File: src/rtl/riscv_pkg.sv
// Shared definitions for the RV64 pipeline front end.
//   ADDR_W_DEF / INST_W_DEF : default address and instruction widths
//   HALT_INST               : encoding that stops fetch (ecall)
//   fetch_state_e           : fetch FSM states
package riscv_pkg;

  localparam int unsigned ADDR_W_DEF = 64;
  localparam int unsigned INST_W_DEF = 32;

  localparam logic [31:0] HALT_INST = 32'h0000_0073;

  localparam logic [1:0] FETCH_BOOT   = 2'd0;
  localparam logic [1:0] FETCH_RUN    = 2'd1;
  localparam logic [1:0] FETCH_HALTED = 2'd2;

  typedef enum logic [1:0] {
    StBoot   = FETCH_BOOT,
    StRun    = FETCH_RUN,
    StHalted = FETCH_HALTED
  } fetch_state_e;

endpackage

File: src/rtl/instruction_fetch.sv
// Fetch stage: owns the PC, issues combinational reads to instruction memory and
// registers the returned word into the IF/ID pipeline register.
// Ports:
//   i_clk, i_rst_n               clock (rising edge), async active-low reset
//   o_imem_valid, o_imem_addr    fetch request / byte address (= pc)
//   i_imem_valid, i_imem_inst    same-cycle memory response
//   i_stall                      hold pc and IF/ID
//   i_redirect, i_redirect_pc    flush and reload pc (taken branch/jump)
//   o_valid, o_pc, o_inst        IF/ID register contents
//   o_halted                     fetch has stopped
module instruction_fetch
  import riscv_pkg::*;
#(
  parameter int unsigned    ADDR_W    = ADDR_W_DEF,
  parameter int unsigned    INST_W    = INST_W_DEF,
  parameter int unsigned    MAX_INST  = 256,
  parameter logic [63:0]    RESET_PC  = 64'h0,
  parameter logic [31:0]    HALT_WORD = HALT_INST
) (
  input  logic              i_clk,
  input  logic              i_rst_n,
  output logic              o_imem_valid,
  output logic [ADDR_W-1:0] o_imem_addr,
  input  logic              i_imem_valid,
  input  logic [INST_W-1:0] i_imem_inst,
  input  logic              i_stall,
  input  logic              i_redirect,
  input  logic [ADDR_W-1:0] i_redirect_pc,
  output logic              o_valid,
  output logic [ADDR_W-1:0] o_pc,
  output logic [INST_W-1:0] o_inst,
  output logic              o_halted
);

  // First byte address past the end of instruction memory.
  localparam logic [ADDR_W-1:0] PcLimit  = ADDR_W'(MAX_INST) << 2;
  localparam logic [ADDR_W-1:0] PcReset  = RESET_PC[ADDR_W-1:0];
  localparam logic [INST_W-1:0] HaltInst = INST_W'(HALT_WORD);

  fetch_state_e      state_q, state_d;
  logic [ADDR_W-1:0] pc_q, pc_d;
  logic              valid_q, valid_d;
  logic [ADDR_W-1:0] pc_out_q, pc_out_d;
  logic [INST_W-1:0] inst_q, inst_d;

  logic              in_range;
  logic              req;
  logic [ADDR_W-1:0] redirect_aligned;

  // Redirect targets are word aligned; the low bits are dropped.
  logic [1:0] unused_redirect_lsb;
  assign unused_redirect_lsb = i_redirect_pc[1:0];
  assign redirect_aligned    = {i_redirect_pc[ADDR_W-1:2], 2'b00};

  assign in_range     = (pc_q < PcLimit);
  assign req          = (state_q == StRun) && in_range;
  assign o_imem_valid = req;
  assign o_imem_addr  = pc_q;

  assign o_valid  = valid_q;
  assign o_pc     = pc_out_q;
  assign o_inst   = inst_q;
  assign o_halted = (state_q == StHalted);

  always_comb begin
    state_d  = state_q;
    pc_d     = pc_q;
    valid_d  = valid_q;
    pc_out_d = pc_out_q;
    inst_d   = inst_q;

    unique case (state_q)
      // One quiet cycle after reset; nothing is in flight, so stall/redirect are ignored.
      StBoot: begin
        state_d = StRun;
      end

      StRun: begin
        if (i_redirect) begin
          pc_d    = redirect_aligned;
          valid_d = 1'b0;
        end else if (i_stall) begin
          // hold everything
        end else if (req && i_imem_valid) begin
          pc_out_d = pc_q;
          inst_d   = i_imem_inst;
          valid_d  = 1'b1;
          if (i_imem_inst == HaltInst) begin
            state_d = StHalted;
          end else begin
            pc_d = pc_q + ADDR_W'(4);
          end
        end else begin
          valid_d = 1'b0;
          if (!in_range) begin
            state_d = StHalted;
          end
        end
      end

      StHalted: begin
        if (i_redirect) begin
          // The halt was speculative; a later-resolved redirect restarts fetch.
          pc_d    = redirect_aligned;
          valid_d = 1'b0;
          state_d = StRun;
        end else if (!i_stall) begin
          // Let the halt instruction drain downstream.
          valid_d = 1'b0;
        end
      end

      default: begin
        state_d = StBoot;
      end
    endcase
  end

  always_ff @(posedge i_clk or negedge i_rst_n) begin
    if (!i_rst_n) begin
      state_q  <= StBoot;
      pc_q     <= PcReset;
      valid_q  <= 1'b0;
      pc_out_q <= '0;
      inst_q   <= '0;
    end else begin
      state_q  <= state_d;
      pc_q     <= pc_d;
      valid_q  <= valid_d;
      pc_out_q <= pc_out_d;
      inst_q   <= inst_d;
    end
  end

endmodule

File: config.mk
export PLATFORM = asap7
export DESIGN_NAME = instruction_fetch
export DESIGN_NICKNAME = d
export VERILOG_FILES = /design/src/rtl/riscv_pkg.sv /design/src/rtl/instruction_fetch.sv
export SDC_FILE = /design/constraint.sdc
export NUM_CORES = 1
export LEC_CHECK = 0
export BUFFER_PORTS_ARGS = -buffer_cell BUFx2_ASAP7_75t_R
export CORE_MARGIN = 2
export CORE_UTILIZATION = 49
export CORNER = TC
export DETAILED_ROUTE_END_ITERATION = 10
export PLACE_DENSITY_LB_ADDON = 0.12
export SETUP_SLACK_MARGIN = 20.0
export SYNTH_ARGS = -nofsm -noshare
export SYNTH_HDL_FRONTEND = slang
export SYNTH_SLANG_ARGS = --single-unit
File: constraint.sdc
# times in ps, capacitances in fF
create_clock -name i_clk -period 360 [get_ports i_clk]
set_input_delay 0 -clock i_clk [delete_from_list [all_inputs] [get_ports i_clk]]
set_output_delay 0 -clock i_clk [all_outputs]
set_load 0.5 [all_outputs]
==> flow_summary.yaml, run 1 <==
status:
  outcome: "finished clean"
pwr:
  p_leak_nw: 157
  cellPowerDensity_nw_per_um2: 9230
  power_mw: 1.76
  vdd_drop_max_mv: 3.88
critical_path:
  reg2regPathDepth: 6
  worst-setup-path-type: "reg -> reg"
  rrSetupSlack_ps: 13
  critPathMaxFanout: 6
  cp_data_required_time_ps: 437
  worst_setup_path_end_kind: "flip-flop"
  arrival_ps: 423
  rr_startpoint: "o_imem_addr[14]"
  rr_endpoint: "o_imem_addr[51]"
  startpoint_type: "flip-flop"
detailed_routing:
  ant_nets: 0
  via_per_inst: 6.59
  drtPass1Iterations: 4
  vias: 12100
  drt_iter0_drc: 369
  remaining_drc_errors: 0
  wire_per_inst_um: 2.18
  drt-total-wl_um: 3990
synthesis:
  synth-compound-area-share: 0.192
  synthSimpleGateAreaFrac: 0.215
  seq_area_frac_synth: 0.492
  synth_comb_area_leader: "simple AND/OR/NAND/NOR gates"
  synth_area_leaders: "DFFASRHQNx1, NOR2x1, INVx1, AO21x1, OR4x1"
  synth_area_leader_cell: "DFFASRHQNx1"
  synthCells: 861
  ys_ff_latch: 159
  synth_top_area_frac: 0.492
  synth_xor_area_frac: 0
  netlist_area_um2: 123
  yosysWarnings: 1
  synthAdderAreaFrac: 0
  syn_avg_cell_area_um2: 0.142
  synth_cell_type_count: 35
timing:
  tns_ps: 0
  worst_pin_slew_ps: 118
  slew_violations: 0
  fmax_mhz: 2880
  finalHoldViolations: 0
  rsz0062_at_grt: "true"
  setup_viol: 0
  fin_crit_sh: 0.963
  period_needed_ps: 347
  fin_skew_ps: 7.88
  max-slew-margin-rel: 0.632
final_layout:
  nets: 1808
  finalNonFillerCells: 1834
  layout-drive-gt1-share: 0.493
  seq_area_um2: 60.3
  num-fill-cells: 1117
  multi_input_area_um2: 50.5
  diodes: 0
  syn_to_final_growth_pct: 55.5
flow_run:
  cap_violations: 0
clocking:
  cts_max_path_buffers: 2
  cts_tree: "built"
  h-tree-depth: 4
  cts.reportedPaths.clkPinSlew_ps: 20
  numCtsBuffers: 17
  cts_root_buffer: "BUFx4"
  clkSinkCount: 159
  insertion_delay_ps: 87
placed_design:
  place_congestion: 0.576
  io_buffers: 257
  dp_cells: 1423
  dp_hpwl_um: 2650
grt:
  grt_remaining_overflow: 0
  first_global_vias: 10500
  grt_max_degree: 57
  grt_use_total: 0.112
  grt_pass1_wl_um: 5640
worst_hold_path:
  min_from: "i_imem_inst[5]"
  hp-class: "in -> reg"
  hold_path_depth: 6
  hold_end: "o_inst[5]"
floorplan:
  initial_core_util: 0.507
  ios: 264
  rows: 57
  die_area_um2: 393
  fp.dieH_um: 19.8
  coreArea_um2: 242
  dieWidth_um: 19.8
## synth_stat cells
master	count
AND2x2	11
AND3x1	3
AND4x1	19
AND5x1	6
AO21x1	53
AO221x1	10
AO22x1	14
AO32x1	4
AOI211x1	15
AOI21x1	3
AOI221x1	1
AOI22x1	17
BUFx2	43
BUFx3	3
BUFx4f	4
BUFx6f	6
DFFASRHQNx1	159
INVx1	173
NAND2x1	38
NAND3x1	1
NOR2x1	100
NOR3x1	5
OA211x2	1
OA21x2	33
OA22x2	18
OA31x2	5
OAI21x1	7
OAI22x1	10
OR2x2	18
OR3x1	23
OR4x1	42
OR4x2	2
OR5x1	12
TIEHIx1	1
TIELOx1	1
## layout by cell type, fill, tap and decap left out, types with 5 or more instances in the layout
cell         synthesis  final
TIEHIx1              1    159
AO22x1              14     14
OR4x1               42     42
NAND2x1             38     38
OR3x1               23     23
NOR3x1               5      5
BUFx3                3    101
OA22x2              18     18
OA21x2              33     33
AND2x2              11     11
OA31x2               5      5
OR5x1               12     12
AOI22x1             17     17
INVx1              173    173
BUFx2               43    603
BUFx6f               6     10
BUFx10               0     20
AO21x1              53     51
AOI211x1            15     15
OAI21x1              7      7
OR2x2               18     17
NOR2x1             100    100
DFFASRHQNx1        159    159
OAI22x1             10     10
AND4x1              19     18
AO221x1             10     10
## layer usage
| layer | wire length [um] | global-route usage |
|---|---|---|
| M3 | 1950 | 0.229 |
| M6 | 0 | 0 |
| M4 | 575 | 0.0377 |
| M2 | 1240 | 0.246 |
| M7 | 0 | 0 |
| M5 | 226 | 0.0370 |
## state kept, by name, indices dropped and copies added, names as in the netlist
signal / flops
state_q: 2
o_valid: 1
o_pc: 62
o_inst: 32
o_imem_addr: 62
## timing repair
action	CTS	global route
setup endpoints to repair	64	56
hold buffers	293	55
pin swaps	7	12
setup buffers	6	20
hold endpoints to repair	161	35
cloned	1	4
## per-stage QoR
| step | hold WS [ps] | cell area (um^2) | utilization | setup WS, ps |
|---|---|---|---|---|
| final | 2.54 | 191 | 0.788 | 13.2 |
| after global placement | 19.1 | 155 | 0.642 | 18.0 |
| after global routing | 0.786 | 191 | 0.788 | 9.55 |
| after detailed placement | 19.2 | 155 | 0.642 | 15.1 |
| after CTS | -31.7 | 184 | 0.759 | 16.8 |
| after floorplan | -21.2 | 130 | - | 5.30 |
## cell type report
class                      instances  area share
tap                              114      0.0174
multi-input combinational        471       0.265
timing repair buffer             722       0.293
clock buffer                      19      0.0191
sequential                       159       0.316
inverter                         173      0.0397
tie                              163      0.0374
clock inverter                    13      0.0122
## worst max-delay path, stage by stage, from the launching register on
cell and delay, ps:
DFFASRHQNx1 67, OR5x1 56, OR4x1 51, OR4x2 59, OR4x1 53, OA21x2 25, OA22x2 25
## report_power, final
group          switching, mW  internal (mW)  total [mW]
Sequential            0.0581          0.554       0.612
Clock                  0.237          0.234       0.470
Combinational          0.330          0.346       0.676
Total                  0.625           1.13        1.76
## cells by family (layout without fill, tap and decap cells)
group                  Yosys count  count (layout)
and+or+nand+nor                280             280
DFF                            159             159
other                            2             163
AOI/OAI and AO/OA              191             191
buffers and inverters          229             927
## worst max path at each step
stage / from / to / slack (ps) / depth (start not counted)
2_1_floorplan: o_imem_addr[11] / o_imem_addr[46] / 5 / 6
5_1_grt: o_imem_addr[11] / o_imem_addr[51] / 10 / 6
4_1_cts: o_imem_addr[14] / o_imem_addr[51] / 17 / 6
3_3_place_gp: o_imem_addr[32] / o_inst[29] / 18 / 7
6_report: o_imem_addr[14] / o_imem_addr[51] / 13 / 6
3_5_place_dp: o_imem_addr[32] / o_inst[28] / 15 / 6
Power figures use the tool's default switching activity.
==> run 2, diff against run 1 <==
==> constraint.sdc (replaced) <==
# times in ps, capacitances in fF
create_clock -name i_clk -period 360 [get_ports i_clk]
set_input_delay 18 -clock i_clk [delete_from_list [all_inputs] [get_ports i_clk]]
set_output_delay 18 -clock i_clk [all_outputs]
set_load 0.5 [all_outputs]
==> run 2 against run 1 <==
Net effect: setup slack worse by 6.0 ps; first-iteration DRC count down 32%; core utilization down 4.0 points; cell area down 5.1%; fmax down 1.7%; total power down 3.7%; hold slack worse by 0.38 ps; clock-buffer cell count up 2; clock power about the same; routed wire length down 6.2%; critical path type unchanged; largest cell class unchanged; largest power group is now sequential cells.
==> flow_summary.yaml, run 2 (synthesis results as in run 1) <==
status:
  outcome: "finished clean"
detailed_routing:
  wire_per_inst_um: 2.19
  wl_m3_um: 1780
  remaining_drc_errors: 0
  m4_length_um: 497
  drt-total-wl_um: 3740
  ant_nets: 0
  via_per_inst: 6.69
  vias: 11400
  topRoutingLayerUsed: "M7"
  wl_m2_um: 1260
  drtPass1Iterations: 4
  drt_iter0_drc: 250
critical_path:
  arrival_ps: 428
  worst-setup-path-type: "reg -> reg"
  slowest_stage: "DFFASRHQNx1"
  path_common_cell: "OR4x1"
  cp_data_required_time_ps: 435
  worst_setup_path_end_kind: "flip-flop"
  worst-path-buf-inv: 0
  critPathMaxStageDelay_ps: 71
  path_delay_family: "simple AND/OR/NAND/NOR gates"
  cp-startpoint: "o_imem_addr[12]"
  critPathMaxFanout: 6
  startpoint_type: "flip-flop"
  cp_cell_sequence: "OR5x1 -> OR4x1 -> OR4x2 -> OR4x1 -> OA21x2 -> OA22x2"
  rr_startpoint: "o_imem_addr[12]"
  rrSetupSlack_ps: 7
worst_hold_path:
  min_from: "i_redirect_pc[3]"
  hp-class: "in -> reg"
final_layout:
  final_cell_mix: "BUFx2, INVx1, DFFASRHQNx1, TIEHIx1, NOR2x1"
  seq_area_um2: 60.3
  diodes: 0
  utilization: 0.748
  num-fill-cells: 1212
  layout-drive-gt1-share: 0.451
  multi_input_area_um2: 50.2
  final_common_cell: "BUFx2"
  nets: 1679
  syn_to_final_growth_pct: 47.6
floorplan:
  ios: 264
  initial_core_util: 0.507
  rows: 57
  coreArea_um2: 242
  fp.dieH_um: 19.8
  die_area_um2: 393
  dieWidth_um: 19.8
grt:
  grt_max_degree: 48
  first_global_vias: 10300
  grt_pass1_wl_um: 5510
  grt_use_total: 0.108
  grt_remaining_overflow: 0
timing:
  rsz0062_at_grt: "true"
  max-slew-margin-rel: 0.399
  period_needed_ps: 353
  tns_ps: 0
  finalHoldViolations: 0
  worst_pin_slew_ps: 192
  fmax_mhz: 2830
  setup_viol: 0
  holdWs_ps: 2.16
  slew_violations: 0
  fin_crit_sh: 0.980
  fin_skew_ps: 7.03
pwr:
  p_switching_mw: 0.595
  vdd_drop_max_mv: 3.40
  cellPowerDensity_nw_per_um2: 9360
  p_clk_frac: 0.276
  p_leak_nw: 148
  sw_frac_of_total: 0.351
  combPwrFrac: 0.357
  power_mw: 1.69
  power.internal_mw: 1.10
  pwr-share-seq: 0.367
clocking:
  cts_tree: "built"
  insertion_delay_ps: 86
  cts_root_buffer: "BUFx4"
  h-tree-depth: 4
  clkSinkCount: 159
  numCtsBuffers: 17
  cts.reportedPaths.clkPinSlew_ps: 19
  cts_max_path_buffers: 2
placed_design:
  place_congestion: 0.577
  dp_hpwl_um: 2600
  io_buffers: 257
flow_run:
  cap_violations: 0
==> run 2: worst paths after layout <==
kind / end / depth (start not counted)
min reg2reg: o_pc[13] / 1
max reg2reg: o_imem_addr[51] / 6
min in group asynchronous: o_imem_addr[61] / 5
max: o_imem_addr[51] / 6
max in group asynchronous: o_imem_addr[6] / 5
min: o_imem_addr[3] / 6
==> run 2: final cells by class <==
| type | instances | area share |
|---|---|---|
| Sequential cell | 159 | 0.333 |
| Multi-Input combinational cell | 471 | 0.277 |
| Timing Repair Buffer | 593 | 0.259 |
| Inverter | 173 | 0.0418 |
| Tie cell | 163 | 0.0394 |
| Clock buffer | 21 | 0.0217 |
| Tap cell | 114 | 0.0184 |
| Clock inverter | 11 | 0.00983 |
==> run 2: repair_timing <==
item,4_1_cts,5_1_grt
resized for setup,4,24
endpoints found under the setup margin,54,100
setup buffers,6,17
hold buffers,236,1
cloned,0,8
pin swaps,6,9
hold endpoints to repair,134,1
==> run 2: through the flow <==
stage | instance area [um^2] | std cells | setup WS [ps]
global route | 181 | 1705 | 6.29
detailed placement | 154 | 1405 | 15.1
CTS | 178 | 1679 | 14.6
finish | 181 | 1705 | 7.25
floorplan | 130 | 1022 | 5.30
global placement | 154 | 1405 | 16.1
==> run 2: power groups by stage <==
stage	combinational [mW]	clock [mW]	sequential [mW]
finish	0.604	0.468	0.622
global route	0.632	0.483	0.626
CTS	0.587	0.470	0.622
detailed placement	0.532	0	0.634
global placement	0.529	0	0.635
floorplan	0.293	0	0.646
==> run 2: layer usage <==
layer | vias to the layer above | GRT usage
M7 | - | 0.00115
M6 | 2 | 0
M5 | 2 | 0.0351
M4 | 194 | 0.0345
M3 | 1019 | 0.218
M2 | 6047 | 0.243
M1 | 4147 | -
==> run 2: tightest hold or removal path: cells and delay by family <==
kind                   cells  cell delay [ps]
and+or+nand+nor            1               10
buffers and inverters      3               50
AOI/OAI and AO/OA          2               24
==> run 3, diff against run 2 <==
--- a/config.mk
+++ b/config.mk
@@ -6,7 +6,7 @@
 export NUM_CORES = 1
 export LEC_CHECK = 0
 export BUFFER_PORTS_ARGS = -buffer_cell BUFx2_ASAP7_75t_R
-export CORE_MARGIN = 2
+export CORE_MARGIN = 1
 export CORE_UTILIZATION = 49
 export CORNER = TC
 export DETAILED_ROUTE_END_ITERATION = 10
==> run 3 against run 2 <==
Net effect: cell count increased by 0.70%; cell area grew 0.64%; clock skew grew 3.4 ps; non-clock buffer count increased by 10; largest cell class unchanged; setup slack gained 6.1 ps; die area decreased by 19%; critical endpoint unchanged; critical path type unchanged; hold slack lost 0.33 ps; sequential cell count unchanged.
==> flow_summary.yaml, run 3 (synthesis results as in run 1) <==
detailed_routing:
  vias: 11300
  wire_per_inst_um: 2.03
  drtPass1Iterations: 4
  drt_iter0_drc: 248
  via_per_inst: 6.56
  remaining_drc_errors: 0
  ant_nets: 0
  drt-total-wl_um: 3490
critical_path:
  cp_cell_sequence: "OR5x1 -> OR4x1 -> OR4x2 -> OR4x1 -> OA21x2 -> OA22x2"
  slowest_stage: "DFFASRHQNx1"
  worst_setup_path_end_kind: "flip-flop"
  arrival_ps: 424
  startpoint_type: "flip-flop"
  reg2regPathDepth: 6
  critPathMaxFanout: 6
  critPathMaxStageDelay_ps: 68
  path_common_cell: "OR4x1"
  worst-setup-path-type: "reg -> reg"
  cp_data_required_time_ps: 437
clocking:
  insertion_delay_ps: 89
  numCtsBuffers: 17
  cts_root_buffer: "BUFx4"
  cts.reportedPaths.clkPinSlew_ps: 21
  cts_tree: "built"
  clkSinkCount: 159
  h-tree-depth: 4
  cts_max_path_buffers: 2
grt:
  first_global_vias: 10500
  grt_pass1_wl_um: 5300
  grt_busiest_layer: "M2"
  grt_remaining_overflow: 0
  m4_usage: 0.0346
  grtUsagem2: 0.295
  grt_use_total: 0.129
  use_m3: 0.265
  grt_max_degree: 68
final_layout:
  diodes: 0
  finalNonFillerCells: 1717
  nets: 1689
  syn_to_final_growth_pct: 48.6
  layout-drive-gt1-share: 0.455
  final_cell_mix: "BUFx2, INVx1, DFFASRHQNx1, TIEHIx1, NOR2x1"
  final_common_cell: "BUFx2"
flow_run:
  cap_violations: 0
floorplan:
  die_area_um2: 317
  rows: 58
  coreArea_um2: 247
  initial_core_util: 0.497
  ios: 264
  dieWidth_um: 17.8
  fp.dieH_um: 17.8
pwr:
  cellPowerDensity_nw_per_um2: 9410
  vdd_drop_max_mv: 3.71
  p_leak_nw: 148
timing:
  slew_violations: 0
  finalHoldViolations: 0
  fin_crit_sh: 0.963
  fmax_mhz: 2880
  worst_pin_slew_ps: 149
  fin_skew_ps: 10.4
  rsz0062_at_grt: "true"
  setup_viol: 0
  tns_ps: 0
  max-slew-margin-rel: 0.533
  setup_slack_ps: 13.3
  period_needed_ps: 347
placed_design:
  place_congestion: 0.563
  dp_cells: 1420
  pre_cts_ws_ps: 8.41
  dp_hpwl_um: 2350
  io_buffers: 257
status:
  outcome: "finished clean"
worst_hold_path:
  hp-class: "in -> async"
run 3: cell count changes in the layout (fill, tap and decap cells not counted), moves of 2 or more:
cell          previous run  this run
BUFx2                  497       499
BUFx3                   72        84
BUFx6f                  18        10
CKINVDCx6p67             0         3
INVx3                    1         3
INVx4                    3         0
run 3: cell type report:
cell class	count	area [um^2]
tap	116	3.38
tie	163	7.13
inverter	173	7.57
sequential	159	60.3
multi-input combinational	471	50.2
clock buffer	19	3.75
fill	1249	64.8
clock inverter	13	2.67
timing repair buffer	603	47.2
run 3: metal layers:
layer	share of wire	wire [um]	vias up
M1	-	-	4167
M2	0.33	1170	5952
M3	0.50	1740	965
M4	0.12	432	184
M5	0.044	153	0
M6	0	0	0
M7	0	0	-
run 3: metrics by stage:
| step | hold WS, ps | power (mW) | area, um^2 | utilization |
|---|---|---|---|---|
| after floorplan | -3.16 | 0.939 | 130 | - |
| after global placement | 32.7 | 1.17 | 155 | 0.627 |
| after detailed placement | 33.2 | 1.17 | 155 | 0.627 |
| after CTS | 0.464 | 1.70 | 180 | 0.728 |
| after global routing | 0.292 | 1.77 | 182 | 0.738 |
| final | 1.84 | 1.71 | 182 | 0.738 |
run 3: path summary, 6_finish.rpt:
kind / start / end / slack, ps
min in group i_clk: i_imem_inst[7] / o_inst[7] / 2
min reg2reg: o_pc[15] / o_pc[15] / 58
max reg2reg: o_imem_addr[14] / o_imem_addr[51] / 13
max in group asynchronous: i_rst_n / o_pc[13] / 292
max: o_imem_addr[14] / o_imem_addr[51] / 13
min: i_rst_n / o_inst[10] / 2
run 3: what timing repair did:
action                     in CTS  in global routing
gates cloned                    1                  1
hold endpoints to repair      130                  6
setup buffers                   6                 14
gates resized for setup         9                 14
pin swaps                      10                  8
setup endpoints to repair      71                145
hold buffers                  237                  6
run 3: worst max-delay path: cells and delay by family (launching register included):
kind,cells,cell delay [ps]
and+or+nand+nor,4,217
DFF,1,68
AOI/OAI and AO/OA,2,50
run 3: power breakdown:
group | switching (mW) | internal, mW
Sequential | 0.0606 | 0.554
Combinational | 0.309 | 0.314
Clock | 0.236 | 0.240
Total | 0.606 | 1.11
